### src/rtl/mul_sequencer_if.sv
// Handshake and data bundle for mul_sequencer: request operands in, product and flags out.
interface mul_sequencer_if #(
  parameter int unsigned WIDTH = 32
);
  logic             Start;
  logic [3:0]       DPUSControl;
  logic [WIDTH-1:0] SrcA;
  logic [WIDTH-1:0] SrcB;
  logic [WIDTH-1:0] Result;
  logic [WIDTH-1:0] AuxResult;
  logic             Busy;
  logic             Done;
  logic             Err;
  logic             MulN;
  logic             MulZ;

  modport master (
    output Start, DPUSControl, SrcA, SrcB,
    input  Result, AuxResult, Busy, Done, Err, MulN, MulZ
  );

  modport slave (
    input  Start, DPUSControl, SrcA, SrcB,
    output Result, AuxResult, Busy, Done, Err, MulN, MulZ
  );
endinterface

### src/rtl/mul_sequencer.sv
// Radix-2 shift-add multiplier (MUL / UMULL / SMULL) with start/done handshake.
// Optional macro MUL_EARLY_EXIT_EN ends the iteration once the multiplier runs out of set bits.
module mul_sequencer #(
  parameter int unsigned WIDTH = 32
) (
  input logic            clk,
  input logic            reset,
  mul_sequencer_if.slave bus
);
  localparam int unsigned CW = $clog2(WIDTH + 1);
  localparam logic [3:0] OpMul   = 4'b0100;
  localparam logic [3:0] OpUmull = 4'b0101;
  localparam logic [3:0] OpSmull = 4'b0111;

  typedef enum logic [1:0] {StIdle, StCalc, StSign, StDone} state_e;

  state_e             state_q, state_d;
  logic [3:0]         op_q, op_d;
  logic               neg_q, neg_d;
  logic [2*WIDTH-1:0] mcand_q, mcand_d;
  logic [WIDTH-1:0]   mplr_q, mplr_d;
  logic [2*WIDTH-1:0] acc_q, acc_d;
  logic [CW-1:0]      cnt_q, cnt_d;
  logic [WIDTH-1:0]   result_q, result_d;
  logic [WIDTH-1:0]   aux_q, aux_d;
  logic               err_q, err_d;
  logic               muln_q, muln_d;
  logic               mulz_q, mulz_d;

  logic               supported;
  logic [WIDTH-1:0]   abs_a, abs_b;
  logic [2*WIDTH-1:0] prod;
  logic               calc_last;

  assign supported = (bus.DPUSControl == OpMul) || (bus.DPUSControl == OpUmull) ||
                     (bus.DPUSControl == OpSmull);
  // Negating 0x8000_0000 wraps back to itself, which is the correct unsigned magnitude.
  assign abs_a = bus.SrcA[WIDTH-1] ? -bus.SrcA : bus.SrcA;
  assign abs_b = bus.SrcB[WIDTH-1] ? -bus.SrcB : bus.SrcB;
  assign prod  = neg_q ? -acc_q : acc_q;

`ifdef MUL_EARLY_EXIT_EN
  assign calc_last = (cnt_q == CW'(WIDTH - 1)) || (mplr_q[WIDTH-1:1] == '0);
`else
  assign calc_last = (cnt_q == CW'(WIDTH - 1));
`endif

  always_comb begin
    state_d  = state_q;
    op_d     = op_q;
    neg_d    = neg_q;
    mcand_d  = mcand_q;
    mplr_d   = mplr_q;
    acc_d    = acc_q;
    cnt_d    = cnt_q;
    result_d = result_q;
    aux_d    = aux_q;
    err_d    = err_q;
    muln_d   = muln_q;
    mulz_d   = mulz_q;
    unique case (state_q)
      StIdle: begin
        if (bus.Start) begin
          if (supported) begin
            op_d  = bus.DPUSControl;
            acc_d = '0;
            cnt_d = '0;
            if (bus.DPUSControl == OpSmull) begin
              mcand_d = {{WIDTH{1'b0}}, abs_a};
              mplr_d  = abs_b;
              neg_d   = bus.SrcA[WIDTH-1] ^ bus.SrcB[WIDTH-1];
            end else begin
              mcand_d = {{WIDTH{1'b0}}, bus.SrcA};
              mplr_d  = bus.SrcB;
              neg_d   = 1'b0;
            end
            state_d = StCalc;
          end else begin
            result_d = '0;
            aux_d    = '0;
            err_d    = 1'b1;
            muln_d   = 1'b0;
            mulz_d   = 1'b1;
            state_d  = StDone;
          end
        end
      end
      StCalc: begin
        if (mplr_q[0]) acc_d = acc_q + mcand_q;
        mcand_d = mcand_q << 1;
        mplr_d  = mplr_q >> 1;
        cnt_d   = cnt_q + CW'(1);
        if (calc_last) state_d = StSign;
      end
      StSign: begin
        acc_d    = prod;
        result_d = prod[WIDTH-1:0];
        err_d    = 1'b0;
        if (op_q == OpMul) begin
          aux_d  = '0;
          muln_d = prod[WIDTH-1];
          mulz_d = (prod[WIDTH-1:0] == '0);
        end else begin
          aux_d  = prod[2*WIDTH-1:WIDTH];
          muln_d = prod[2*WIDTH-1];
          mulz_d = (prod == '0);
        end
        state_d = StDone;
      end
      StDone:  state_d = StIdle;
      default: state_d = StIdle;
    endcase
  end

  always_ff @(posedge clk or negedge reset) begin
    if (!reset) begin
      state_q  <= StIdle;
      op_q     <= '0;
      neg_q    <= 1'b0;
      mcand_q  <= '0;
      mplr_q   <= '0;
      acc_q    <= '0;
      cnt_q    <= '0;
      result_q <= '0;
      aux_q    <= '0;
      err_q    <= 1'b0;
      muln_q   <= 1'b0;
      mulz_q   <= 1'b0;
    end else begin
      state_q  <= state_d;
      op_q     <= op_d;
      neg_q    <= neg_d;
      mcand_q  <= mcand_d;
      mplr_q   <= mplr_d;
      acc_q    <= acc_d;
      cnt_q    <= cnt_d;
      result_q <= result_d;
      aux_q    <= aux_d;
      err_q    <= err_d;
      muln_q   <= muln_d;
      mulz_q   <= mulz_d;
    end
  end

  assign bus.Result    = result_q;
  assign bus.AuxResult = aux_q;
  assign bus.Err       = err_q;
  assign bus.MulN      = muln_q;
  assign bus.MulZ      = mulz_q;
  assign bus.Busy      = (state_q == StCalc) || (state_q == StSign);
  assign bus.Done      = (state_q == StDone);
endmodule

### src/flat_wrapper.sv
// flat-port wrapper written by rule: the top's interface ports become plain ports
module mul_sequencer_flat 
#(
  parameter int unsigned WIDTH = 32
)
  (clk, reset, bus_Start, bus_DPUSControl, bus_SrcA, bus_SrcB, bus_Result, bus_AuxResult, bus_Busy, bus_Done, bus_Err, bus_MulN, bus_MulZ);
  mul_sequencer_if #(.WIDTH(WIDTH)) bus_i ();
  input logic clk;
  input logic reset;
  input wire logic [$bits(bus_i.Start)-1:0] bus_Start;
  input wire logic [$bits(bus_i.DPUSControl)-1:0] bus_DPUSControl;
  input wire logic [$bits(bus_i.SrcA)-1:0] bus_SrcA;
  input wire logic [$bits(bus_i.SrcB)-1:0] bus_SrcB;
  output wire logic [$bits(bus_i.Result)-1:0] bus_Result;
  output wire logic [$bits(bus_i.AuxResult)-1:0] bus_AuxResult;
  output wire logic [$bits(bus_i.Busy)-1:0] bus_Busy;
  output wire logic [$bits(bus_i.Done)-1:0] bus_Done;
  output wire logic [$bits(bus_i.Err)-1:0] bus_Err;
  output wire logic [$bits(bus_i.MulN)-1:0] bus_MulN;
  output wire logic [$bits(bus_i.MulZ)-1:0] bus_MulZ;
  assign bus_i.Start = bus_Start;
  assign bus_i.DPUSControl = bus_DPUSControl;
  assign bus_i.SrcA = bus_SrcA;
  assign bus_i.SrcB = bus_SrcB;
  assign bus_Result = bus_i.Result;
  assign bus_AuxResult = bus_i.AuxResult;
  assign bus_Busy = bus_i.Busy;
  assign bus_Done = bus_i.Done;
  assign bus_Err = bus_i.Err;
  assign bus_MulN = bus_i.MulN;
  assign bus_MulZ = bus_i.MulZ;
  mul_sequencer #(.WIDTH(WIDTH)) u_core (.clk(clk), .reset(reset), .bus(bus_i));
endmodule
### config.mk
export PLATFORM = ihp-sg13g2
export DESIGN_NAME = mul_sequencer_flat
export DESIGN_NICKNAME = d
export VERILOG_FILES = /design/src/rtl/mul_sequencer_if.sv /design/src/rtl/mul_sequencer.sv /design/src/flat_wrapper.sv
export SDC_FILE = /design/constraint.sdc
export NUM_CORES = 1
export LEC_CHECK = 0
export BUFFER_PORTS_ARGS = -buffer_cell sg13g2_buf_4
export CORE_MARGIN = 20
export CORE_UTILIZATION = 50
export DETAILED_ROUTE_END_ITERATION = 6
export PLACE_DENSITY = 0.66
export SLEW_MARGIN = 25
export SYNTH_ARGS = -nofsm -noshare
export SYNTH_HDL_FRONTEND = slang
export SYNTH_SLANG_ARGS = --single-unit
### constraint.sdc
create_clock -name clk -period 3.1 [get_ports clk]
set_input_delay 0.465 -clock clk [delete_from_list [all_inputs] [get_ports clk]]
set_output_delay 0.465 -clock clk [all_outputs]
set_load 0.05 [all_outputs]
# After elaboration in Yosys (flattened, before gate mapping)
# Index checks and enable logic that the tools add are counted.
[totals]
ff_bits = 240
latch_bits = 0
mem_bits_rw = 0
romBits = 0
out_inout_bits = 69
n_memories = 0
[classes]
add_sub_neg = 5
n_mul = 0
div_mod_pow = 0
magnitude_cmp = 0
n_eq_ne = 13
shifts = 0
n_mux = 37
bitwise = 1
n_reduce_logical = 14
[ops]
columns = ["op", "count"]
rows = [
  ["$mux W64", 6],
  ["$mux W32", 9],
  ["$pmux W32 S2", 3],
  ["$pmux W64 S3", 1],
  ["$pmux W64 S2", 1],
  ["$add A64 B64 Y64", 1],
  ["$logic_not A64 Y1", 1],
  ["$neg A32 Y32", 2],
  ["$neg A64 Y64", 1],
  ["$logic_not A32 Y1", 1],
  ["$eq A4 B3 Y1 const B", 4],
  ["$mux W6", 2],
  ["$pmux W6 S2", 1],
  ["$reduce_and A3 Y1", 3],
  ["$pmux W2 S4", 1],
  ["$mux W1", 7],
  ["$add A6 B1 Y6 const B", 1],
  ["$eq A6 B5 Y1 const B", 1],
  ["$mux W2", 3],
  ["$ne A2 B1 Y1 const B", 3],
  ["$pmux W1 S2", 3],
  ["$eq A2 B2 Y1 const B", 2],
  ["$ne A2 B2 Y1 const B", 2],
  ["$reduce_and A4 Y1", 1],
  ["other kinds (7)", 10],
]

# Longest topological paths before layout
# Gate-level depths: netlist of the first run.
[depth]
ltp_word = 6
mapped_depth = 19

# Worst setup path before layout of the first run
# Ideal clock, no wire load.
[synth_path]
path_kind = "input to register"
startpoint = "input bus_SrcA[1]"
endpoint = "register u_core.mcand_q[29]"
setup_ps = 130
t_arrival_ps = 2481
setup_slack_ps = 490
path_stages = 18
n_path_buf = 4
cell_sequence = "or4_1 > buf_1 > nor4_2 > nand3b_1 > buf_2 > nor4_2 > nand4_1 > buf_2 > nor4_2 > nand3_1 > buf_2 > nor4_2 > nor2b_1 > nand2b_1 > o21ai_1 > xnor2_1 > nor4_1 > nor3_1"
[synth_between]
elab_chain_len = 6
[synth_rtl]
columns = ["element", "line", "source"]
rows = [
  ["start, declared", "flat_wrapper.sv:12", "input wire logic [$bits(bus_i.SrcA)-1:0] bus_SrcA;"],
  ["$neg A32 Y32", "mul_sequencer.sv:38", "assign abs_a = bus.SrcA[WIDTH-1] ? -bus.SrcA : bus.SrcA;"],
  ["$mux W32", "mul_sequencer.sv:38", ""],
  ["$mux W32", "mul_sequencer.sv:68", "if (bus.DPUSControl == OpSmull) begin"],
  ["$mux W64", "mul_sequencer.sv:64", "if (supported) begin"],
  ["$mux W64", "mul_sequencer.sv:63", "if (bus.Start) begin"],
  ["$pmux W64 S2", "mul_sequencer.sv:61", "unique case (state_q)"],
  ["end signal, assigned", "mul_sequencer.sv:133", "mcand_q <= mcand_d;"],
  ["end, declared", "mul_sequencer.sv:20", "logic [2*WIDTH-1:0] mcand_q, mcand_d;"],
]
# Every way passes these cells. The select of a mux whose other input is x is not followed.
# A chain may end at the register's enable or synchronous reset.

# Worst setup path in the final report of the first run
[layout_path]
startpoint = "register u_core.acc_q[1]"
endpoint = "register u_core.mulz_q (netlist: u_core.bus.MulZ)"
[layout_between]
elab_chain_len = 5
[layout_rtl]
columns = ["element", "line", "source"]
rows = [
  ["start, declared", "mul_sequencer.sv:22", "logic [2*WIDTH-1:0] acc_q, acc_d;"],
  ["start signal, assigned", "mul_sequencer.sv:122", "acc_q <= '0;"],
  ["start signal, assigned", "mul_sequencer.sv:135", "acc_q <= acc_d;"],
  ["$neg A64 Y64", "mul_sequencer.sv:40", "assign prod = neg_q ? -acc_q : acc_q;"],
  ["$mux W64 *", "mul_sequencer.sv:40", ""],
  ["$logic_not A64 Y1 / $logic_not A32 Y1 (equally long branches)", "mul_sequencer.sv:106, mul_sequencer.sv:102", ""],
  ["$mux W1 *", "mul_sequencer.sv:99", "if (op_q == OpMul) begin"],
  ["$pmux W1 S2 *", "mul_sequencer.sv:61", ""],
  ["end signal, assigned", "mul_sequencer.sv:141", "mulz_q <= mulz_d;"],
  ["end, declared", "mul_sequencer.sv:28", "logic mulz_q, mulz_d;"],
]
# Every way passes the cells marked *; elsewhere a longest branch is shown, timed or not.

==> reports/results.tsv, run 1 <==
stage	metric	value	unit
power	power_density	473	nW/um^2
clocking	clock-sinks	240	
yosys	avgSynthCellArea	13.6	sq um
clocking	clk_pin_slew	30	ps
power	leakage	1810	nW
placed_design	io_buffers	139	
clocking	cts_tree	built	
floorplanning	dieArea	82300	sq um
yosys	ys_warn_count	1	
sta	worst_slew_pin_slew	694	ps
placed_design	place.gp.congestion	0.524	
yosys	synth_nets	2305	
critical_path	critPathMaxFanout	8	
critical_path	critPathLaunchType	flop	
yosys	ys_seq_area_share	38.6	%
routing	drtPass1Iterations	5	
cells_and_area	n_antenna_cell	0	
global_routing	grt_pass1_vias	15800	
cells_and_area	area_delta_synth_final	10.2	%
routing	viasPerCell	6.66	
cells_and_area	finalNetCount	2419	
sta	clock_skew	11.0	ps
worst_hold_path	holdCritPathClass	flop to flop	
power	p_comb_share	40.4	%
worst_hold_path	hp-start	u_core.bus.AuxResult[25]$_DFFE_PN0P_	
floorplanning	num_rows	64	
sta	fmax	347	MHz
floorplanning	die_h	287	um
cells_and_area	fin_util	56.3	%
clocking	htree_levels	3	
critical_path	critPathRequiredTime	3250	ps
sta	slew_headroom	72.3	%
power	switching_power	0.00593	W
global_routing	grt_antenna_before_repair	0	
critical_path	regToRegSetupSlack	220	ps
power	power_frac_clock	16.6	%
yosys	synth.largest_area_cell	dfrbpq_1	
sta	report.final.slew_viol_count	0	
sta	setup_viol_count_final	0	
outcome	status	finished clean	
critical_path	end_kind	flop	
critical_path	r2r-end	u_core.bus.MulZ$_DFFE_PN0P_	
critical_path	crit_type	flop to flop	
worst_hold_path	hold_path_depth	2	
sta	final.period_utilization	93.0	%
yosys	synthCells	2234	
yosys	synth_top_area_share	38.6	%
yosys	yosys-top-cells-area	dfrbpq_1 (39%), o21ai_1 (9.4%), buf_1 (6.3%)	
floorplanning	design.core.area	59700	sq um
floorplanning	fp.dieW	287	um
floorplanning	tap_cells	0	
critical_path	regToRegStartpoint	u_core.acc_q[1]$_DFFE_PN0P_	
floorplanning	ios	140	
routing	routed-via-count	15600	
sta	rsz0062_at_grt	no	
routing	dr_wl_metal3	34200	um
clocking	clockRootBuffer	buf_8	
placed_design	dpl.cell_count	2305	
global_routing	gr-usage-all-layers	10.8	%
power	seqPwrFrac	42.9	%
power	peakVddDrop	0.00888	V
power	swShare	37.3	%
yosys	synthDistinctLibCells	36	
sta	tns	0	ps
routing	routed_wl	68700	um
floorplanning	start_util	51.1	%
sta	post-route-min-period	2880	ps
cells_and_area	finalNonFillerCells	2348	
cells_and_area	layout-drive-gt1-share	8.73	%
flow_run	drv_cap	0	
clocking	postCtsHoldBufs	0	
placed_design	place_hpwl	54900	um
routing	dr.first_iter.drc_count	867	
global_routing	grt_pass1_wl	106000	um
global_routing	grt-ovfl-total	0	
power	intPower	0.00996	W
yosys	synth-seq-cells	240	
critical_path	critical_path_arrival	3040	ps
routing	wl_metal2	32200	um
yosys	synth_area	30500	sq um
global_routing	grt_max_degree	9	
clocking	insertion_delay	300	ps
clocking	clk_path_buf_depth	3	
worst_hold_path	hold_path_end	u_core.bus.AuxResult[25]$_DFFE_PN0P_	
clocking	cts_buffers	39	
critical_path	r2r_cells	16	
routing	wl_per_cell	29.3	um
routing	wl_metal4	2250	um
routing	drtAntennaViolNets	0	
sta	drv_fanout	0	
routing	drc	0	
sta	hold_viol	0	
## sequential cells by signal (all words and copies together) (netlist names), 2 cells and up
signal	cells
u_core.mplr_q	32
u_core.state_q	2
u_core.bus.Result	32
u_core.mcand_q	64
u_core.bus.AuxResult	32
u_core.cnt_q	6
u_core.op_q	4
u_core.acc_q	64
## power by group through the flow
stage	Combinational [W]	Clock (W)	Sequential, W
floorplan	0.00460	0	0.00660
global placement	0.00624	0	0.00681
detailed placement	0.00635	0	0.00684
CTS	0.00638	0.00267	0.00681
global route	0.00706	0.00278	0.00695
finish	0.00643	0.00264	0.00682
## final cells by class
cell class	instances	area (sq um)
Sequential cell	240	11800
Fill cell	3347	26100
Timing Repair Buffer	353	3580
Inverter	132	719
Multi-Input combinational cell	1582	15900
Clock buffer	41	1660
## placed cells by master (no fill, tap or decap), drive strengths merged
cell,Yosys,final
a21o,59,59
a21oi,120,120
a221oi,35,35
a22oi,124,124
and2,43,43
and3,7,7
and4,5,5
buf,280,394
dfrbpq,240,240
inv,132,132
mux2,8,8
nand2,191,191
nand2b,35,35
nand3,52,52
nand3b,12,12
nand4,10,10
nor2,183,183
nor2b,23,23
nor3,67,67
nor4,28,28
o21ai,316,316
or2,41,41
or3,18,18
or4,14,14
xnor2,113,113
xor2,78,78
## kinds of logic after synthesis
family / after synthesis / synth area share [%]
AO/OA/AOI/OAI: 654 / 21.5
XOR/XNOR: 191 / 9.10
buffers and inverters: 412 / 9.38
flip-flops: 240 / 38.6
multiplexers: 8 / 0.476
AND/OR/NAND/NOR: 729 / 21.0
## repair_timing
action | CTS | global route
endpoints found under the setup margin | 0 | 1
setup buffers | 0 | 2
resized for setup | 0 | 0
## metrics by stage
step	cell area (sq um)	hold WS (ps)	power [W]	setup slack [ps]
floorplan	30500	258	0.0112	490
global placement	31900	269	0.0130	191
detailed placement	31900	276	0.0132	101
CTS	33600	284	0.0159	92.9
global route	33600	298	0.0168	18.2
finish	33600	284	0.0159	216
## how the worst max path moves through the flow
stage | start | end | slack (ps) | cells after the start
finish | u_core.acc_q[1]$_DFFE_PN0P_ | u_core.bus.MulZ$_DFFE_PN0P_ | 220 | 16
global route | u_core.acc_q[1]$_DFFE_PN0P_ | u_core.bus.MulZ$_DFFE_PN0P_ | 20 | 16
CTS | u_core.acc_q[1]$_DFFE_PN0P_ | u_core.bus.MulZ$_DFFE_PN0P_ | 90 | 14
detailed placement | u_core.acc_q[1]$_DFFE_PN0P_ | u_core.bus.MulZ$_DFFE_PN0P_ | 100 | 14
global placement | u_core.acc_q[1]$_DFFE_PN0P_ | u_core.bus.MulZ$_DFFE_PN0P_ | 190 | 14
floorplan | bus_SrcA[1] | u_core.mcand_q[29]$_DFFE_PN0P_ | 490 | 18
## routing by layer
metal	vias to the layer above	share of wire (%)	track usage, %
Metal1	7963	-	-
Metal3	423	50	19.4
Metal4	8	3.3	0.0998
Metal2	7232	47	24.1
Metal5	-	0.087	0
## worst max-delay path, cell delays in order, from the launching register on
cell,delay (ps)
dfrbpq_1,250
nor4_2,250
nand4_1,140
buf_2,120
nor4_2,150
nand3_1,210
nor3_2,220
buf_2,160
nand2_2,70
or3_1,190
o21ai_1,150
mux2_1,140
nand4_1,140
nor4_2,250
o21ai_1,90
or4_1,170
o21ai_1,40
## synth_stat cells (all sizes together)
library cell,instances
a21oi,120
and4,5
nand4,10
nor2,183
or2,41
nor4,28
nand2b,35
a22oi,124
nand3b,12
a221oi,35
and2,43
buf,280
o21ai,316
mux2,8
nand2,191
and3,7
xnor2,113
nand3,52
or3,18
xor2,78
nor3,67
dfrbpq,240
or4,14
inv,132
nor2b,23
a21o,59
No activity file was read; power rests on OpenSTA's default activity.
==> inputs of run 2 (changes only) <==
--- a/config.mk
+++ b/config.mk
@@ -7,9 +7,9 @@
 export LEC_CHECK = 0
 export BUFFER_PORTS_ARGS = -buffer_cell sg13g2_buf_4
 export CORE_MARGIN = 20
-export CORE_UTILIZATION = 50
+export CORE_UTILIZATION = 25
 export DETAILED_ROUTE_END_ITERATION = 6
-export PLACE_DENSITY = 0.66
+export PLACE_DENSITY = 0.37
 export SLEW_MARGIN = 25
 export SYNTH_ARGS = -nofsm -noshare
 export SYNTH_HDL_FRONTEND = slang
==> run 2 against run 1 <==
Compared with the run above: non-clock buffer count up 22; via count shrank 1.4%; clock skew shrank 1.4 ps; hold slack got worse by 10 ps.
==> reports/results.tsv, run 2 (same netlist as run 1, synthesis figures left out) <==
stage	metric	value	unit
sta	rsz0062_at_grt	no	
floorplanning	design.core.area	120000	sq um
floorplanning	start_util	25.4	%
floorplanning	tap_cells	0	
cells_and_area	fin_util	28.3	%
placed_design	io_buffers	139	
clocking	clk_path_buf_depth	3	
floorplanning	dieArea	151000	sq um
critical_path	end_kind	flop	
flow_run	drv_cap	0	
critical_path	critPathMaxFanout	8	
clocking	htree_levels	3	
floorplanning	die_h	389	um
sta	slew_headroom	77.0	%
power	leakage	5520	nW
clocking	cts_buffers	39	
floorplanning	num_rows	91	
critical_path	critPathRequiredTime	3250	ps
cells_and_area	finalNonFillerCells	2370	
cells_and_area	top_regs	u_core.acc_q x64, u_core.mcand_q x64	
sta	final.period_utilization	91.0	%
clocking	cts-resized-gates	0	
routing	wl_per_cell	35.0	um
cells_and_area	layout_common_cells	o21ai_1 (316), dfrbpq_1 (240), buf_1 (222), nand2_1 (188), nor2_1 (182)	
critical_path	critPathLaunchType	flop	
critical_path	crit_start	u_core.acc_q[1]$_DFFE_PN0P_	
cells_and_area	area_delta_synth_final	11.4	%
sta	hold_viol	0	
sta	report.final.slew_viol_count	0	
routing	viasPerCell	6.50	
outcome	status	finished clean	
power	peakVddDrop	0.00924	V
routing	routed-via-count	15400	
clocking	cts_tree	built	
routing	drc	0	
clocking	clockRootBuffer	buf_16	
placed_design	dp_slack	110	ps
sta	drv_fanout	0	
global_routing	grt_max_degree	9	
routing	drtAntennaViolNets	0	
cells_and_area	seqCellArea	11800	sq um
cells_and_area	n_antenna_cell	0	
floorplanning	fp.dieW	389	um
critical_path	crit_end	u_core.acc_q[28]$_DFFE_PN0P_	
cells_and_area	fill_cells	8257	
worst_hold_path	holdCritPathClass	flop to flop	
clocking	insertion_delay	280	ps
floorplanning	ios	140	
cells_and_area	layout_commonest_cell	o21ai_1	
sta	tns	0	ps
global_routing	grt_pass1_wl	124000	um
power	power_density	484	nW/um^2
routing	drtPass1Iterations	4	
clocking	clk_pin_slew	30	ps
sta	post-route-min-period	2820	ps
routing	routed_wl	83000	um
sta	clock_skew	9.59	ps
sta	setup_slack	278	ps
routing	dr.first_iter.drc_count	621	
placed_design	dpl.cell_count	2329	
critical_path	r2r-end	u_core.acc_q[28]$_DFFE_PN0P_	
cells_and_area	multi_input_area	15900	sq um
sta	worst_slew_pin_slew	577	ps
clocking	clock-sinks	240	
sta	setup_viol_count_final	0	
critical_path	regToRegStartpoint	u_core.acc_q[1]$_DFFE_PN0P_	
critical_path	crit_type	flop to flop	
cells_and_area	layout-drive-gt1-share	8.95	%
cells_and_area	finalNetCount	2441	
clocking	postCtsHoldBufs	0	
clocking	postCtsSetupRepairBufs	0	
critical_path	regToRegSetupSlack	280	ps
sta	fmax	354	MHz
placed_design	place.gp.congestion	0.514	
global_routing	grt-ovfl-total	0	
critical_path	critical_path_arrival	2980	ps
global_routing	grt_pass1_vias	16400	
critical_path	r2r_cells	14	
global_routing	gr-usage-all-layers	7.06	%
global_routing	grt_antenna_before_repair	1	
placed_design	place_hpwl	66800	um
run 2: changes by cell type in the layout (fill, tap and decap cells not counted):
cell    change
buf_8       -9
buf_16      +9
buf_1      +15
buf_2       +6
buf_4       +1
run 2: area by class of cell:
class,count,share of cell area (%)
Sequential cell,240,34.6
Timing Repair Buffer,375,11.1
Multi-Input combinational cell,1582,46.7
Clock buffer,41,5.48
Inverter,132,2.12
run 2: how the worst min path moves through the flow:
stage                                          start                    endpoint  slack, ps  cells past startpoint
final                     u_core.op_q[3]$_DFFE_PN0P_  u_core.op_q[3]$_DFFE_PN0P_        270                      1
after floorplan           u_core.op_q[3]$_DFFE_PN0P_  u_core.op_q[3]$_DFFE_PN0P_        260                      1
after CTS                 u_core.op_q[3]$_DFFE_PN0P_  u_core.op_q[3]$_DFFE_PN0P_        280                      1
after detailed placement  u_core.op_q[3]$_DFFE_PN0P_  u_core.op_q[3]$_DFFE_PN0P_        270                      1
after global placement    u_core.op_q[3]$_DFFE_PN0P_  u_core.op_q[3]$_DFFE_PN0P_        270                      1
after global routing      u_core.op_q[3]$_DFFE_PN0P_  u_core.op_q[3]$_DFFE_PN0P_        280                      1
run 2: stage by stage:
stage	power (W)	cell area, sq um	hold WS, ps
detailed placement	0.0136	32100	269
finish	0.0164	34000	274
global placement	0.0136	32100	268
floorplan	0.0112	30500	258
CTS	0.0166	34000	278
global route	0.0176	34000	281
run 2: critical path: stages (launching register included):
cell      delay, ps
dfrbpq_1        280
a22oi_1         130
nor3_1          190
a221oi_1        170
or4_1           240
a221oi_1        430
o21ai_1         190
nand2_1         100
a21o_1          180
a21oi_1          90
nor2_1          130
a21oi_1         100
or2_1           160
a21o_1          120
or4_1           200
run 2: layer usage:
metal	global-route usage (%)	vias up	wire [um]
Metal1	-	8012	-
Metal2	15.2	7255	39600
Metal3	13.1	146	42600
Metal4	0.0192	0	767
Metal5	0	-	0
run 2: power breakdown:
| group | internal (W) | switching [W] | total [W] |
|---|---|---|---|
| combinational | 0.00238 | 0.00427 | 0.00664 |
| clock | 0.00193 | 0.00104 | 0.00297 |
| sequential | 0.00591 | 0.000910 | 0.00682 |
| total | 0.0102 | 0.00622 | 0.0164 |
==> inputs of run 3 (changes only) <==
--- a/config.mk
+++ b/config.mk
@@ -5,10 +5,12 @@
 export SDC_FILE = /design/constraint.sdc
 export NUM_CORES = 1
 export LEC_CHECK = 0
-export BUFFER_PORTS_ARGS = -buffer_cell sg13g2_buf_4
+export BUFFER_PORTS_ARGS = -buffer_cell sg13g2_buf_2
 export CORE_MARGIN = 20
 export CORE_UTILIZATION = 25
+export CTS_BUF_LIST = sg13g2_buf_2 sg13g2_buf_4 sg13g2_buf_8
 export DETAILED_ROUTE_END_ITERATION = 6
+export GPL_TIMING_DRIVEN = 0
 export PLACE_DENSITY = 0.37
 export SLEW_MARGIN = 25
 export SYNTH_ARGS = -nofsm -noshare
==> run 3 against run 2 <==
Compared with the run above: clock power shrank 35%; clock skew rose by 10 ps; maximum frequency is 4.2% lower.
==> reports/results.tsv, run 3 (same netlist as run 1, synthesis figures left out) <==
stage	metric	value	unit
critical_path	critical_path_arrival	3140	ps
critical_path	critPathRequiredTime	3300	ps
global_routing	gr-usage-all-layers	8.61	%
critical_path	regToRegSetupSlack	160	ps
cells_and_area	layout_commonest_cell	buf_1	
floorplanning	ios	140	
routing	drtPass1Iterations	4	
cells_and_area	layout-drive-gt1-share	8.84	%
power	peakVddDrop	0.00769	V
outcome	status	finished clean	
flow_run	drv_cap	0	
global_routing	grt_antenna_before_repair	3	
sta	final.period_utilization	95.0	%
critical_path	critPathMaxFanout	8	
routing	drc	0	
worst_hold_path	hp-start	u_core.op_q[3]$_DFFE_PN0P_	
global_routing	grt-ovfl-total	0	
floorplanning	dieArea	151000	sq um
cells_and_area	fill_cells	8333	
cells_and_area	n_antenna_cell	0	
clocking	htree_levels	3	
clocking	clockRootBuffer	buf_8	
power	power_density	480	nW/um^2
floorplanning	design.core.area	120000	sq um
worst_hold_path	holdCritPathClass	flop to flop	
floorplanning	die_h	389	um
sta	clock_skew	19.7	ps
critical_path	crit_start	u_core.acc_q[0]$_DFFE_PN0P_	
cells_and_area	area_delta_synth_final	12.4	%
power	leakage	5460	nW
placed_design	io_buffers	130	
clocking	insertion_delay	330	ps
sta	fmax	340	MHz
sta	drv_fanout	0	
global_routing	grt_busiest_layer	Metal2	
cells_and_area	layout_common_cells	buf_1 (449), o21ai_1 (316), dfrbpq_1 (239), nand2_1 (188), nor2_1 (181)	
floorplanning	tap_cells	0	
cells_and_area	finalNetCount	2678	
floorplanning	start_util	25.4	%
routing	viasPerCell	6.43	
clocking	clk_path_buf_depth	3	
placed_design	place.gp.congestion	0.511	
critical_path	critPathLaunchType	flop	
routing	wl_per_cell	39.3	um
cells_and_area	top_regs	u_core.acc_q x64, u_core.mcand_q x64	
routing	dr.first_iter.drc_count	758	
sta	setup_viol_count_final	0	
global_routing	grt_pass1_vias	16800	
sta	worst_slew_pin_slew	928	ps
clocking	clk_pin_slew	40	ps
global_routing	grt_pass1_wl	143000	um
cells_and_area	fin_util	28.6	%
floorplanning	fp.dieW	389	um
critical_path	regToRegStartpoint	u_core.acc_q[0]$_DFFE_PN0P_	
sta	post-route-min-period	2940	ps
sta	hold-worst-slack	280	ps
global_routing	metal4_usage	0.107	%
placed_design	placed_cell_area	32800	sq um
sta	report.final.slew_viol_count	0	
clocking	cts_buffers	41	
clocking	clock-sinks	240	
sta	rsz0062_at_grt	yes	
sta	hold_viol	0	
routing	drtAntennaViolNets	0	
clocking	cts_tree	built	
cells_and_area	fin_area	34300	sq um
routing	routed-via-count	16800	
placed_design	place_hpwl	82000	um
routing	routed_wl	103000	um
critical_path	crit_type	flop to flop	
global_routing	metal2_usage	19.6	%
floorplanning	num_rows	91	
sta	slew_headroom	63.0	%
critical_path	end_kind	flop	
global_routing	grt_max_degree	9	
global_routing	use_metal3	15.1	%
## run 3: worst paths after layout
kind / cells past startpoint / to
max in group asynchronous: 6 / u_core.mcand_q[15]$_DFFE_PN0P_
worst max register to register: 22 / u_core.bus.MulZ$_DFFE_PN0P_
worst min-delay path: 1 / u_core.op_q[3]$_DFFE_PN0P_
worst min register to register: 1 / u_core.op_q[3]$_DFFE_PN0P_
worst max-delay path: 22 / u_core.bus.MulZ$_DFFE_PN0P_
min in group asynchronous: 3 / u_core.mcand_q[4]$_DFFE_PN0P_
## run 3: worst max-delay path, stage by stage (launching register included)
cell and delay [ps]:
dfrbpq_2 210, buf_16 80, buf_8 80, nor4_2 220, nand4_1 150, buf_2 120, nor4_2 110, buf_2 120
nand3_1 80, buf_4 110, nor3_2 120, buf_8 120, buf_16 80, nand2_2 50, or3_1 200, buf_1 90
nand2_1 50, xnor2_1 110, buf_2 120, and4_1 160, nand3_1 150, or4_1 250, o21ai_1 40
## run 3: area by class of cell
cell class | instances | area, sq um | area share (%)
repair buffers | 334 | 2760 | 8.05
clock buffers | 41 | 967 | 2.82
clock inverters | 8 | 56.2 | 0.164
plain buffers | 276 | 2100 | 6.14
inverters | 132 | 719 | 2.10
flip-flops and latches | 240 | 11800 | 34.3
multi-input cells | 1582 | 15900 | 46.4
## run 3: through the flow
step                      power, W  setup TNS [ps]  cells  worst slack (ps)
final                       0.0164               0   2613               155
after global routing        0.0176           -54.9   2613             -20.7
after CTS                   0.0165               0   2601              4.19
after detailed placement    0.0145           -9520   2527              -743
after global placement      0.0140         -215830   2364             -1070
after floorplan             0.0112               0   2234               490
## run 3: layer usage
| layer | share of wire (%) | routed length, um | vias up |
|---|---|---|---|
| Metal1 | - | - | 8499 |
| Metal2 | 48 | 49600 | 7903 |
| Metal3 | 49 | 49800 | 391 |
| Metal4 | 3.1 | 3160 | 6 |
| Metal5 | 0.076 | 78 | - |
## run 3: power breakdown
group          total (W)  internal [W]  switching, W
Clock            0.00192      0.000990      0.000926
Combinational    0.00838       0.00261       0.00577
Sequential       0.00615       0.00589      0.000258
Total             0.0164       0.00949       0.00695
## run 3: repair_timing
| item | CTS | global route |
|---|---|---|
| resized for setup | 8 | 15 |
| setup buffers | 25 | 18 |
| endpoints found under the hold margin | 0 | 0 |
| endpoints found under the setup margin | 46 | 30 |
| pin swaps | 7 | 23 |
| hold buffers | 0 | 0 |
